### config.mk
export PLATFORM = asap7
export DESIGN_NAME = uart_tx
export DESIGN_NICKNAME = d
export VERILOG_FILES = /design/src/rtl/uart_tx.sv
export SDC_FILE = /design/constraint.sdc
export NUM_CORES = 1
export LEC_CHECK = 0
export ABC_AREA = 0
export BUFFER_PORTS_ARGS = -buffer_cell BUFx2_ASAP7_75t_R
export CAP_MARGIN = 40
export CORE_MARGIN = 2.5
export CORE_UTILIZATION = 36
export CORNER = TC
export DETAILED_ROUTE_END_ITERATION = 6
export PLACE_DENSITY_LB_ADDON = 0.12
export SLEW_MARGIN = 20
export SYNTH_ARGS = -nofsm -noshare
export SYNTH_HDL_FRONTEND = slang
export SYNTH_SLANG_ARGS = --single-unit
### constraint.sdc
# times in ps, capacitances in fF
create_clock -name CLK -period 305 [get_ports CLK]
set_clock_uncertainty 20 [all_clocks]
set_input_delay 76.25 -clock CLK [delete_from_list [all_inputs] [get_ports CLK]]
set_output_delay 76.25 -clock CLK [all_outputs]
set_load 0.5 [all_outputs]
### src/rtl/uart_tx.sv
// uart_tx: 8-bit UART serial transmitter, LSB first.
// Frame: start bit, 8 data bits, an optional parity bit and one stop bit.
// Each bit lasts Prescale clocks; a Prescale of 0 is treated as 1.
// Optional feature macro: UART_TX_PARITY_EN compiles in the parity bit and the
// PARITY state. Without it, PAR_EN and PAR_TYP are ignored and every frame is
// 10 bit periods long.
module uart_tx (
  input  logic       CLK,
  input  logic       RST,
  input  logic [7:0] P_DATA,
  input  logic       Data_Valid,
  input  logic       PAR_EN,
  input  logic       PAR_TYP,
  input  logic [4:0] Prescale,
  output logic       TX_OUT,
  output logic       busy
);

`ifdef UART_TX_PARITY_EN
  typedef enum logic [2:0] {
    IDLE   = 3'd0,
    START  = 3'd1,
    DATA   = 3'd2,
    PARITY = 3'd3,
    STOP   = 3'd4
  } state_t;
`else
  typedef enum logic [2:0] {
    IDLE   = 3'd0,
    START  = 3'd1,
    DATA   = 3'd2,
    STOP   = 3'd4
  } state_t;
`endif

  state_t     state_q, state_d;
  logic [4:0] cnt_q, cnt_d;
  logic [2:0] idx_q, idx_d;
  logic [7:0] data_q, data_d;
  logic [4:0] presc_q, presc_d;
  logic       tx_q, tx_d;
  logic       busy_q, busy_d;
  logic       bit_end_s;

`ifdef UART_TX_PARITY_EN
  logic       par_en_q, par_en_d;
  logic       par_bit_q, par_bit_d;
`else
  // Parity inputs are accepted but have no function in this build.
  logic       unused_par_s;
  assign unused_par_s = PAR_EN ^ PAR_TYP;
`endif

  // A bit period ends on the last count of the latched prescale.
  assign bit_end_s = (cnt_q == (presc_q - 5'd1));

  // State, frame latches and registered line outputs.
  always_ff @(posedge CLK or posedge RST) begin
    if (RST) begin
      state_q   <= IDLE;
      cnt_q     <= 5'd0;
      idx_q     <= 3'd0;
      data_q    <= 8'd0;
      presc_q   <= 5'd0;
      tx_q      <= 1'b1;
      busy_q    <= 1'b0;
`ifdef UART_TX_PARITY_EN
      par_en_q  <= 1'b0;
      par_bit_q <= 1'b0;
`endif
    end else begin
      state_q   <= state_d;
      cnt_q     <= cnt_d;
      idx_q     <= idx_d;
      data_q    <= data_d;
      presc_q   <= presc_d;
      tx_q      <= tx_d;
      busy_q    <= busy_d;
`ifdef UART_TX_PARITY_EN
      par_en_q  <= par_en_d;
      par_bit_q <= par_bit_d;
`endif
    end
  end

  // Next-state logic; the line value for the coming cycle is computed here
  // so TX_OUT and busy leave straight from flops.
  always_comb begin
    state_d   = state_q;
    cnt_d     = cnt_q;
    idx_d     = idx_q;
    data_d    = data_q;
    presc_d   = presc_q;
    tx_d      = tx_q;
    busy_d    = busy_q;
`ifdef UART_TX_PARITY_EN
    par_en_d  = par_en_q;
    par_bit_d = par_bit_q;
`endif
    case (state_q)
      IDLE: begin
        if (Data_Valid) begin
          state_d   = START;
          data_d    = P_DATA;
          presc_d   = (Prescale == 5'd0) ? 5'd1 : Prescale;
`ifdef UART_TX_PARITY_EN
          par_en_d  = PAR_EN;
          par_bit_d = (^P_DATA) ^ PAR_TYP;
`endif
          cnt_d     = 5'd0;
          idx_d     = 3'd0;
          tx_d      = 1'b0;
          busy_d    = 1'b1;
        end else begin
          tx_d      = 1'b1;
          busy_d    = 1'b0;
        end
      end
      START: begin
        if (bit_end_s) begin
          cnt_d   = 5'd0;
          idx_d   = 3'd0;
          state_d = DATA;
          tx_d    = data_q[0];
        end else begin
          cnt_d   = cnt_q + 5'd1;
        end
      end
      DATA: begin
        if (bit_end_s) begin
          cnt_d = 5'd0;
          if (idx_q == 3'd7) begin
`ifdef UART_TX_PARITY_EN
            if (par_en_q) begin
              state_d = PARITY;
              tx_d    = par_bit_q;
            end else begin
              state_d = STOP;
              tx_d    = 1'b1;
            end
`else
            state_d = STOP;
            tx_d    = 1'b1;
`endif
          end else begin
            idx_d = idx_q + 3'd1;
            tx_d  = data_q[idx_q + 3'd1];
          end
        end else begin
          cnt_d = cnt_q + 5'd1;
        end
      end
`ifdef UART_TX_PARITY_EN
      PARITY: begin
        if (bit_end_s) begin
          cnt_d   = 5'd0;
          state_d = STOP;
          tx_d    = 1'b1;
        end else begin
          cnt_d   = cnt_q + 5'd1;
        end
      end
`endif
      STOP: begin
        if (bit_end_s) begin
          cnt_d   = 5'd0;
          state_d = IDLE;
          tx_d    = 1'b1;
          busy_d  = 1'b0;
        end else begin
          cnt_d   = cnt_q + 5'd1;
        end
      end
      default: begin
        state_d = IDLE;
        cnt_d   = 5'd0;
        tx_d    = 1'b1;
        busy_d  = 1'b0;
      end
    endcase
  end

  assign TX_OUT = tx_q;
  assign busy   = busy_q;

endmodule
* After elaboration in Yosys (flattened, before gate mapping)
Index checks and enable logic that the tools add are counted.
** Word-level totals
- Bits in registers :: 26
- Input port bits :: 18
- Output and inout bits :: 2
- Word-level logic and storage cells :: 58
** Cells by class
- Add/sub/neg operators :: 3
- $lt $le $gt $ge :: 1
- Eq/ne operators :: 11
- Muxes and demuxes :: 25
- Bitwise operators :: 1
- Reductions and logical operators :: 10
** Operators by type and width (count)
- 3-bit two-way mux :: 8
- 5-bit two-way mux :: 3
- 2-bit != test, second input constant :: 6
- 3-bit case mux with 4 select lines :: 1
- 5-bit case mux with 2 select lines :: 1
- 5-bit AND reduction :: 2
- 3-bit case mux with 3 select lines :: 1
- 1-bit two-way mux :: 8
- 3-bit equality test, second input constant :: 2
- 5-bit by 1-bit adder with 5-bit output, second input constant :: 1
- 5-bit equality test :: 1
- 5-bit logical NOT :: 1
- 5-bit by 1-bit subtractor with 5-bit output, second input constant :: 1
- 3-bit by 4-bit less-than comparator with 1-bit output, second input constant :: 1
- 1-bit case mux with 4 select lines :: 1
- 2-bit AND reduction :: 2
- 3-bit by 1-bit adder with 3-bit output, second input constant :: 1
- 1-bit binary-select mux with 3-bit select :: 1
- 3-bit by 1-bit equality test with 1-bit output, second input constant :: 1
- 3-bit by 2-bit equality test with 1-bit output, second input constant :: 1
- 3-bit logical NOT :: 1
- 1-bit case mux with 3 select lines :: 1
- 3-bit AND reduction :: 1
- 3-bit nonzero test :: 1
- 3 further kinds :: 3

* Logic depth before layout (Yosys ltp)
Gate-level depths: netlist of the first run.
- Depth after elaboration :: 6
- Mapped depth :: 8
- Mapped depth without buffers :: 7

* Worst setup path after synthesis of the first run
Ideal clock, no wire load.
- Kind :: register -> register
- From :: register cnt_q[2]
- To :: register state_q[1]
- Library setup time :: 19.0 ps
- Arrival :: 270.9 ps
- Required time :: 266.0 ps
- Setup slack :: -4.9 ps
- Cell stages (with the launch flop) :: 8
- Path buffers :: 0
- Period minus slack after synthesis :: 309.9 ps
- Path through :: DFFASRHQNx1 XNOR2x1 AND3x1 OA211x2 OA211x2 NOR2x2 OA21x2 AO31x2
** Between the ends
- Word-level cells in the longest chain between the ends :: 3
- Elaborated cells on any way between the ends :: 5
- Those cells by class :: 4 x eq/ne; 1 x reduce/logical
** RTL lines
- start, declared :: RTL line 37 : logic [4:0] cnt_q, cnt_d;
- start signal, assigned :: RTL line 73 : cnt_q <= cnt_d;
- 5-bit equality test (*) :: RTL line 55 : assign bit_end_s = (cnt_q == (presc_q - 5'd1));
- 2-bit != test (no source line)
- 5-bit AND reduction (no source line) (*)
- end signal, assigned :: RTL line 72 : state_q <= state_d;
- end, declared :: RTL line 36 : state_t state_q, state_d;
Every way passes the cells marked *; elsewhere a longest branch is shown, timed or not.
A chain may end at the register's enable or synchronous reset.

* Worst setup path in the final report of the first run
- From :: register presc_q[2]
- To :: register idx_q[2]
** Between the ends
- Word-level cells in the longest chain between the ends :: 4
- Elaborated cells on any way between the ends :: 5
- Those cells by class :: 1 x add/sub; 3 x eq/ne; 1 x reduce/logical
** RTL lines
- start, declared :: RTL line 40 : logic [4:0] presc_q, presc_d;
- start signal, assigned :: RTL line 76 : presc_q <= presc_d;
- 5-bit by 1-bit subtractor with 5-bit output (*) :: RTL line 55
- 5-bit equality test (*) :: RTL line 55
- 2-bit != test (no source line)
- 5-bit AND reduction (no source line) (*)
- end signal, assigned :: RTL line 74 : idx_q <= idx_d;
- end, declared :: RTL line 38 : logic [2:0] idx_q, idx_d;
Marks and branches as above.

==> results of run 1 <==
==> sequential cells by signal, indices dropped and copies added (netlist names) <==
signal	flops
busy	1
data_q	8
state_q	3
cnt_q	5
TX_OUT	1
presc_q	5
idx_q	3
==> kinds of logic (layout without fill, tap and decap cells) <==
logic type                count (synthesis)  after routing  synth area share, %
xor gates and xnor gates                 10             10                7.383
buffers and inverters                    22             54                5.274
AOI/OAI and AO/OA                        44             44                21.49
DFF                                      26             26                44.56
other                                     1             26               0.1978
and+or+nand+nor                          47             47                21.09
==> layer usage <==
layer | wire [µm] | GRT usage (%) | vias up | share of wire, %
M7 | 0 | 0 | - | 0
M2 | 167 | 6.612 | 826 | 42
M6 | 0 | 0 | 0 | 0
M4 | 38 | 1.621 | 10 | 9.6
M1 | - | - | 589 | -
M3 | 171 | 5.106 | 50 | 43
M5 | 16 | 1.159 | 0 | 4.1
==> final timing paths <==
check / cells after the start / from / to / slack, ps
min reg2reg: 1 / busy / busy / 35
max: 7 / presc_q[2] / idx_q[2] / -9
max in group asynchronous: 3 / RST / idx_q[2] / 168
max reg2reg: 7 / presc_q[2] / idx_q[2] / -9
min in group CLK: 2 / P_DATA[0] / data_q[0] / 18
min: 2 / RST / cnt_q[0] / 16
==> stage by stage <==
step | std cells | TNS (ps) | utilization [%]
CTS | 263 | -67.01 | 46.70
global route | 263 | -163.2 | 46.70
finish | 263 | -65.21 | 46.70
global placement | 259 | -25.59 | 46.03
floorplan | 175 | -12.57 | -
detailed placement | 259 | -35.99 | 46.03
==> power by group through the flow <==
stage                     combinational, mW  clock [mW]  sequential, mW
after global placement                0.323           0           0.186
after global routing                  0.343      0.0558           0.186
final                                 0.326      0.0521           0.183
after CTS                             0.327      0.0532           0.183
after detailed placement              0.327           0           0.187
after floorplan                       0.267           0           0.187
==> cells in the final DEF, fill, tap and decap left out, drive strengths merged, types with 5 or more instances in the layout <==
cell type,n
TIEHI,26
DFFASRHQN,26
BUF,37
INV,17
OA21,18
NOR2,5
AND3,6
AO21,12
OR3,7
AND2,5
NAND2,18
XNOR2,8
==> final cells by class <==
type | count | area [µm²] | area share (%)
Multi-Input combinational cell | 101 | 11.05 | 40.25
Sequential cell | 26 | 9.856 | 35.90
Timing Repair Buffer | 33 | 2.639 | 9.612
Tap cell | 56 | 1.633 | 5.948
Tie cell | 26 | 1.137 | 4.142
Inverter | 17 | 0.7436 | 2.708
Clock buffer | 4 | 0.3937 | 1.434
==> what timing repair did <==
action                                 4_1_cts  5_1_grt
setup endpoints to repair                   11       12
pin swaps                                    8        1
gates cloned                                 0        0
endpoints found under the hold margin        0        0
==> impl_metrics.yaml, run 1 <==
power:
  powerDensity_nw_per_um2: 20410
  pwr-share-comb_pct: 58.1
  leakagePower_nw: 18.59
  clkPwrFrac_pct: 9.3
  p_int_mw: 0.3472
  p_sw_mw: 0.2132
  peakVddDrop_mv: 3.949
  switching_share_pct: 38.04
  p_seq_share_pct: 32.6
  power_mw: 0.5604
global_routing:
  grt_usage_pct: 2.950
  overflow: 0
  grt_pass1_vias: 1373
  grt_start_max_net_pins: 26
  grt_pass1_wl_um: 640
route:
  drc: 0
  ant_nets: 0
  vias: 1475
  drt_iter0_markers: 42
  drt_first_pass_iters: 3
  vias_per_cell: 5.608
  routed_wl_um: 394
  avgRoutedWirePerCell_um: 1.498
die:
  core-area_um2: 58.79
  die_area_um2: 164.8
  rows: 28
  initial_utilization_pct: 37.62
  die_h_um: 12.84
  ios: 20
  fp.dieW_um: 12.84
hold_path:
  hold_class: "in -> async"
synthesis:
  yosysTopAreaCellShare_pct: 44.56
  yosys_warnings: 1
  netlist_top_cells_count: "DFFASRHQNx1, OA21x2, INVx1, NAND2x1, AO21x1"
  syn_avg_cell_area_um2: 0.1475
  yosys.area.top_type: "DFFASRHQNx1"
  netlist_area_um2: 22.12
  syn_inst: 150
  ys_ff_latch: 26
  ys.flop_type: "DFFASRHQNx1"
  synth_cell_types: 34
  synth_async_sr_flop_share_pct: 100.0
  ys_seq_area_share_pct: 44.56
  yosysMostFrequentCell: "DFFASRHQNx1"
  yosys-top-cells-area: "DFFASRHQNx1, OA21x2, NAND2x1, XNOR2x2, AO21x1"
timing:
  slew_headroom_pct: 69.68
  hold_viol: 0
  tightest_slew_ps: 97.02
  setup_ws_ps: -9.004
  slew_violations: 0
  rsz0062_at_grt: "true"
  max_freq_mhz: 3185
  setup_viol: 11
  whs_ps: 16.23
  finalCritPeriodShare_pct: 103.0
  fin_crit_ps: 314.0
clock_tree:
  root_buffer: "BUFx2"
  clock_latency_ps: 51
  cts_max_level: 1
  clock_path_buffers: 2
  cts.sink_count: 26
  clkTransAtPathRegs_ps: 45
  cts_hold_buf: 0
  cts-buffers-inserted: 3
  cts_resized: 0
  cts_setup_buffers: 0
  cts_tree: "done"
finish:
  antenna-diode-count: 0
  fin_nets: 226
  drive_gt1_share_pct: 39.13
  nFillCells: 327
  area_growth_pct: 24.13
  stdcell_area_um2: 27.45
critical_path:
  max_stage_delay_ps: 78
  cp_cell_sequence: "XNOR2x1, AND3x1, OA211x2, OA211x2, OR2x2, AND4x1, OA22x2"
  crit_fanout: 5
  criticalPathCategory: "reg -> reg"
  cp_top_family: "compound AO/OA/AOI/OAI gates"
  worst_path_max_delay_cell: "DFFASRHQNx1"
  crit_buf_inv: 0
  start_kind: "register"
  crit_path_frequent_cell: "OA211x2"
  cp_data_required_time_ps: 322
  critPathCaptureType: "register"
  critPathArrivalTime_ps: 331
outcome:
  violations: "setup timing"
  status: "finished, violations left"
flow_run:
  maxCapViolations: 0
placement:
  dpl.hpwl_um: 322.3
  port_buffers: 17
  place_ws_ps: -11.14
  place_area_um2: 27.06
  gp_congestion: 0.5231
No activity file was read; power rests on OpenSTA's default activity.
==> run 2, diff against run 1 <==
--- a/config.mk
+++ b/config.mk
@@ -8,11 +8,12 @@
 export ABC_AREA = 0
 export BUFFER_PORTS_ARGS = -buffer_cell BUFx2_ASAP7_75t_R
 export CAP_MARGIN = 40
-export CORE_MARGIN = 2.5
+export CORE_MARGIN = 1.2
 export CORE_UTILIZATION = 36
 export CORNER = TC
 export DETAILED_ROUTE_END_ITERATION = 6
 export PLACE_DENSITY_LB_ADDON = 0.12
+export SKIP_LAST_GASP = 1
 export SLEW_MARGIN = 20
 export SYNTH_ARGS = -nofsm -noshare
 export SYNTH_HDL_FRONTEND = slang
==> run 2 against run 1 <==
  * The run still ends with setup timing unresolved
  * Largest power group unchanged
  * Combinational power is essentially flat
  * Largest cell class unchanged
  * Final cell count decreased by 0.38%
  * Design area is 0.21% lower
==> impl_metrics.yaml, run 2 (synthesis gave the netlist of run 1 again) <==
outcome:
  status: "finished, violations left"
  violations: "setup timing"
finish:
  reg_top3: "data_q x8, cnt_q x5, presc_q x5"
  area_growth_pct: 23.86
  stdcell_area_um2: 27.40
  fin_nets: 225
  regMostFlops: "data_q"
  regArea_um2: 9.856
  drive_gt1_share_pct: 38.83
  antenna-diode-count: 0
  layout_common_cells: "DFFASRHQNx1, TIEHIx1, BUFx2"
  largest_reg_flops: 8
  nFillCells: 326
  fin_cells: 262
  multiInputGateArea_um2: 11.05
clock_tree:
  clock_latency_ps: 51
  cts_setup_buffers: 0
  cts.sink_count: 26
  cts_max_level: 1
  clock_path_buffers: 2
  cts-buffers-inserted: 3
  cts_tree: "done"
  cts_hold_buf: 0
  root_buffer: "BUFx2"
  clkTransAtPathRegs_ps: 45
hold_path:
  hold_class: "in -> async"
critical_path:
  worst_path_max_delay_cell: "DFFASRHQNx1"
  crit_path_frequent_cell: "OA211x2"
  start_kind: "register"
  timing.rr.start: "presc_q[2]"
  r2r-end: "state_q[1]"
  crit_start: "presc_q[2]"
  crit_fanout: 8
  worst-path-stages: 7
  cp_data_required_time_ps: 326
  cp_top_family: "compound AO/OA/AOI/OAI gates"
  crit_end: "state_q[1]"
  criticalPathCategory: "reg -> reg"
  cp_cell_sequence: "XNOR2x1, AND3x1, OA211x2, OA211x2, NOR2x2, OA21x2, AO31x2"
  max_stage_delay_ps: 79
  crit_buf_inv: 0
  critPathCaptureType: "register"
  rrSetupSlack_ps: -11
  reg2regPathDepth: 7
  critPathArrivalTime_ps: 337
route:
  avgRoutedWirePerCell_um: 1.416
  drt_first_pass_iters: 3
  vias_per_cell: 5.527
  routed_wl_um: 371
  vias: 1448
  drt_iter0_markers: 47
  drc: 0
  ant_nets: 0
die:
  initial_utilization_pct: 37.62
  rows: 28
  ios: 20
  die_area_um2: 104.8
  fp.dieW_um: 10.24
  die_h_um: 10.24
  core-area_um2: 58.79
power:
  peakVddDrop_mv: 3.718
  leakagePower_nw: 18.48
  powerDensity_nw_per_um2: 20380
  power_mw: 0.5585
placement:
  dp_cells: 258
  place_area_um2: 26.97
  gp_congestion: 0.5148
  dpl.hpwl_um: 300.6
  place_ws_ps: -13.11
  port_buffers: 17
flow_run:
  maxCapViolations: 0
global_routing:
  grt_usage_pct: 4.893
  grt_pass1_vias: 1427
  grt_busiest_layer: "M2"
  grt_pass1_wl_um: 652
  use_m4_pct: 1.831
  grt_util_m2_pct: 11.45
  overflow: 0
  use_m3_pct: 9.308
  grt_start_max_net_pins: 26
timing:
  rsz0062_at_grt: "true"
  slew_violations: 0
  slew_headroom_pct: 68.19
  fin_crit_ps: 315.9
  setup_viol: 10
  hold_viol: 0
  max_freq_mhz: 3166
  tightest_slew_ps: 101.8
  whs_ps: 18.43
  setup_ws_ps: -10.89
  finalCritPeriodShare_pct: 103.6
-- run 2: cell types whose count changed in the layout (fill, tap and decap cells not counted), sizes merged --
| cell | change |
|---|---|
| BUF | -1 |
-- run 2: worst register-to-register path: cells and delay by family, from the launching register on --
kind	cells	stage delay, ps
XOR/XNOR	1	34
AND/OR/NAND/NOR	2	50
AO/OA/AOI/OAI	4	124
flip-flops	1	79
-- run 2: worst min-delay path by stage --
stage / slack [ps] / endpoint / from / depth (start not counted)
floorplan: 35 / busy / busy / 1
global placement: 37 / busy / busy / 1
detailed placement: 38 / busy / busy / 1
CTS: 17 / data_q[0] / P_DATA[0] / 2
global route: 14 / data_q[0] / P_DATA[0] / 2
finish: 18 / cnt_q[0] / RST / 2
-- run 2: power by group --
| part | internal, mW | switching (mW) |
|---|---|---|
| registers | 0.150 | 0.0331 |
| logic | 0.176 | 0.148 |
| clock network | 0.0212 | 0.0308 |
| total | 0.347 | 0.212 |
-- run 2: per-layer routing --
layer	routed length, µm	up-vias
M6	0	0
M2	160	804
M5	7	0
M7	0	-
M4	25	9
M1	-	587
M3	177	48
-- run 2: layout make-up --
type	count	share of cell area [%]
Multi-Input combinational cell	101	40.34
Sequential cell	26	35.98
Clock buffer	4	1.437
Tie cell	26	4.151
Inverter	17	2.714
Tap cell	56	5.961
Timing Repair Buffer	32	9.420
-- run 2: per-stage QoR --
step | utilization [%] | setup TNS, ps
floorplan | - | -12.57
global placement | 45.88 | -36.08
detailed placement | 45.88 | -46.79
CTS | 46.55 | -66.51
global route | 46.60 | -145.3
finish | 46.60 | -55.01
-- run 2: repair_timing --
item / in CTS / in global routing
setup endpoints to repair: 10 / 12
gates resized for setup: 0 / 1
pin swaps: 8 / 2
==> run 3, diff against run 2 <==
--- a/config.mk
+++ b/config.mk
@@ -8,7 +8,6 @@
 export ABC_AREA = 0
 export BUFFER_PORTS_ARGS = -buffer_cell BUFx2_ASAP7_75t_R
 export CAP_MARGIN = 40
-export CORE_MARGIN = 1.2
 export CORE_UTILIZATION = 36
 export CORNER = TC
 export DETAILED_ROUTE_END_ITERATION = 6
==> constraint.sdc (replaced) <==
# times in ps, capacitances in fF
create_clock -name CLK -period 260 [get_ports CLK]
set_clock_uncertainty 20 [all_clocks]
set_input_delay 65 -clock CLK [delete_from_list [all_inputs] [get_ports CLK]]
set_output_delay 65 -clock CLK [all_outputs]
set_load 0.5 [all_outputs]
==> run 3 against run 2 <==
  * The flow still finishes with violations (setup timing)
  * Wire length is 4.3% higher
  * Design area increased by 6.5%
  * Die area down 7.7%
  * Combinational power increased by 33%
  * Total power rose by 26%
  * Hold slack worse by 12 ps
==> impl_metrics.yaml, run 3 (synthesis gave the netlist of run 1 again) <==
die:
  die_area_um2: 96.79
  fp.dieW_um: 9.838
  die_h_um: 9.838
  core-area_um2: 58.79
  rows: 28
  initial_utilization_pct: 37.62
  ios: 20
clock_tree:
  cts-buffers-inserted: 3
  cts_max_level: 1
  clock_path_buffers: 2
  root_buffer: "BUFx2"
  clkTransAtPathRegs_ps: 46
  cts_hold_buf: 0
  cts_tree: "done"
  clock_latency_ps: 51
  cts.sink_count: 26
finish:
  multiInputGateArea_um2: 11.05
  post-route-util_pct: 49.63
  reg_top3: "data_q x8, cnt_q x5, presc_q x5"
  largest_reg_flops: 8
  drive_gt1_share_pct: 43.75
  final_common_cell: "BUFx3"
  layout_common_cells: "BUFx3, DFFASRHQNx1, TIEHIx1"
  antenna-diode-count: 0
  fin_nets: 243
  regArea_um2: 9.856
  area_growth_pct: 31.90
  regMostFlops: "data_q"
  nFillCells: 324
timing:
  tightest_slew_ps: 113.7
  slew_violations: 0
  setup_viol: 13
  fin_crit_ps: 315.8
  finalCritPeriodShare_pct: 121.5
  setup_ws_ps: -55.83
  max_freq_mhz: 3166
  hold_viol: 0
  tns_ps: -609.9
  rsz0062_at_grt: "true"
  whs_ps: 6.353
  slew_headroom_pct: 64.48
global_routing:
  grt_usage_pct: 5.211
  grt_pass1_vias: 1437
  overflow: 0
  grt_pass1_wl_um: 661
  grt_start_max_net_pins: 23
outcome:
  status: "finished, violations left"
  violations: "setup timing"
power:
  pwr-share-comb_pct: 61.2
  peakVddDrop_mv: 5.109
  p_seq_share_pct: 30.2
  switching_share_pct: 36.54
  clkPwrFrac_pct: 8.6
  power_mw: 0.7050
  powerDensity_nw_per_um2: 24170
  p_sw_mw: 0.2576
  leakagePower_nw: 21.49
  p_int_mw: 0.4474
critical_path:
  criticalPathCategory: "reg -> reg"
  critPathCaptureType: "register"
  start_kind: "register"
  crit_fanout: 8
  critPathArrivalTime_ps: 335
  cp_data_required_time_ps: 279
route:
  drc: 0
  vias_per_cell: 5.450
  avgRoutedWirePerCell_um: 1.382
  vias: 1526
  routed_wl_um: 387
  ant_nets: 0
  drt_first_pass_iters: 2
  drt_iter0_markers: 30
placement:
  port_buffers: 17
  place_ws_ps: -55.32
  dpl.hpwl_um: 308
  gp_congestion: 0.5413
hold_path:
  hold_class: "in -> reg"
flow_run:
  maxCapViolations: 0
==> run 3: routing by layer <==
layer / up-vias / global-route usage (%) / wire length [µm]
M7: - / 0 / 0
M6: 0 / 0 / 0
M5: 0 / 1.474 / 8
M4: 10 / 1.665 / 28
M3: 61 / 9.833 / 184
M2: 833 / 12.49 / 166
M1: 622 / - / -
==> run 3: power by group through the flow <==
stage                     clock [mW]  combinational (mW)  sequential [mW]
after floorplan                    0               0.313            0.220
after global placement             0               0.421            0.217
after detailed placement           0               0.424            0.218
after CTS                     0.0616               0.424            0.214
after global routing          0.0645               0.452            0.217
final                         0.0604               0.432            0.213
==> run 3: worst paths after layout <==
path	from	end	slack, ps	cells past startpoint
max	presc_q[2]	state_q[1]	-56	7
min reg2reg	busy	busy	35	1
max reg2reg	presc_q[2]	state_q[1]	-56	7
min in group asynchronous	RST	data_q[4]	10	2
min	P_DATA[5]	data_q[5]	6	2
max in group asynchronous	RST	cnt_q[1]	137	3
==> run 3: layout make-up <==
type | instances | area share (%)
multi-input cells | 101 | 37.88
flip-flops and latches | 26 | 33.78
repair buffers | 50 | 14.94
well taps | 56 | 5.597
tie cells | 26 | 3.898
inverters | 17 | 2.549
clock buffers | 4 | 1.349
==> run 3: timing repair <==
item,CTS,global route
pin swaps,5,2
setup endpoints to repair,13,17
gates resized for setup,0,1
setup buffers,0,1
gates cloned,0,0
==> run 3: through the flow <==
stage / cell area, µm² / cells
after detailed placement: 28.58 / 275
after global routing: 29.17 / 280
after global placement: 28.58 / 275
after floorplan: 23.21 / 175
after CTS: 28.97 / 279
final: 29.17 / 280
==> run 3: critical path, cell delays in order (launching register included) <==
cell and delay, ps:
DFFASRHQNx1 79, XNOR2x1 34, AND3x1 22, OA211x2 30, OA211x2 40, NOR2x2 26, OA21x2 29, AO31x2 23
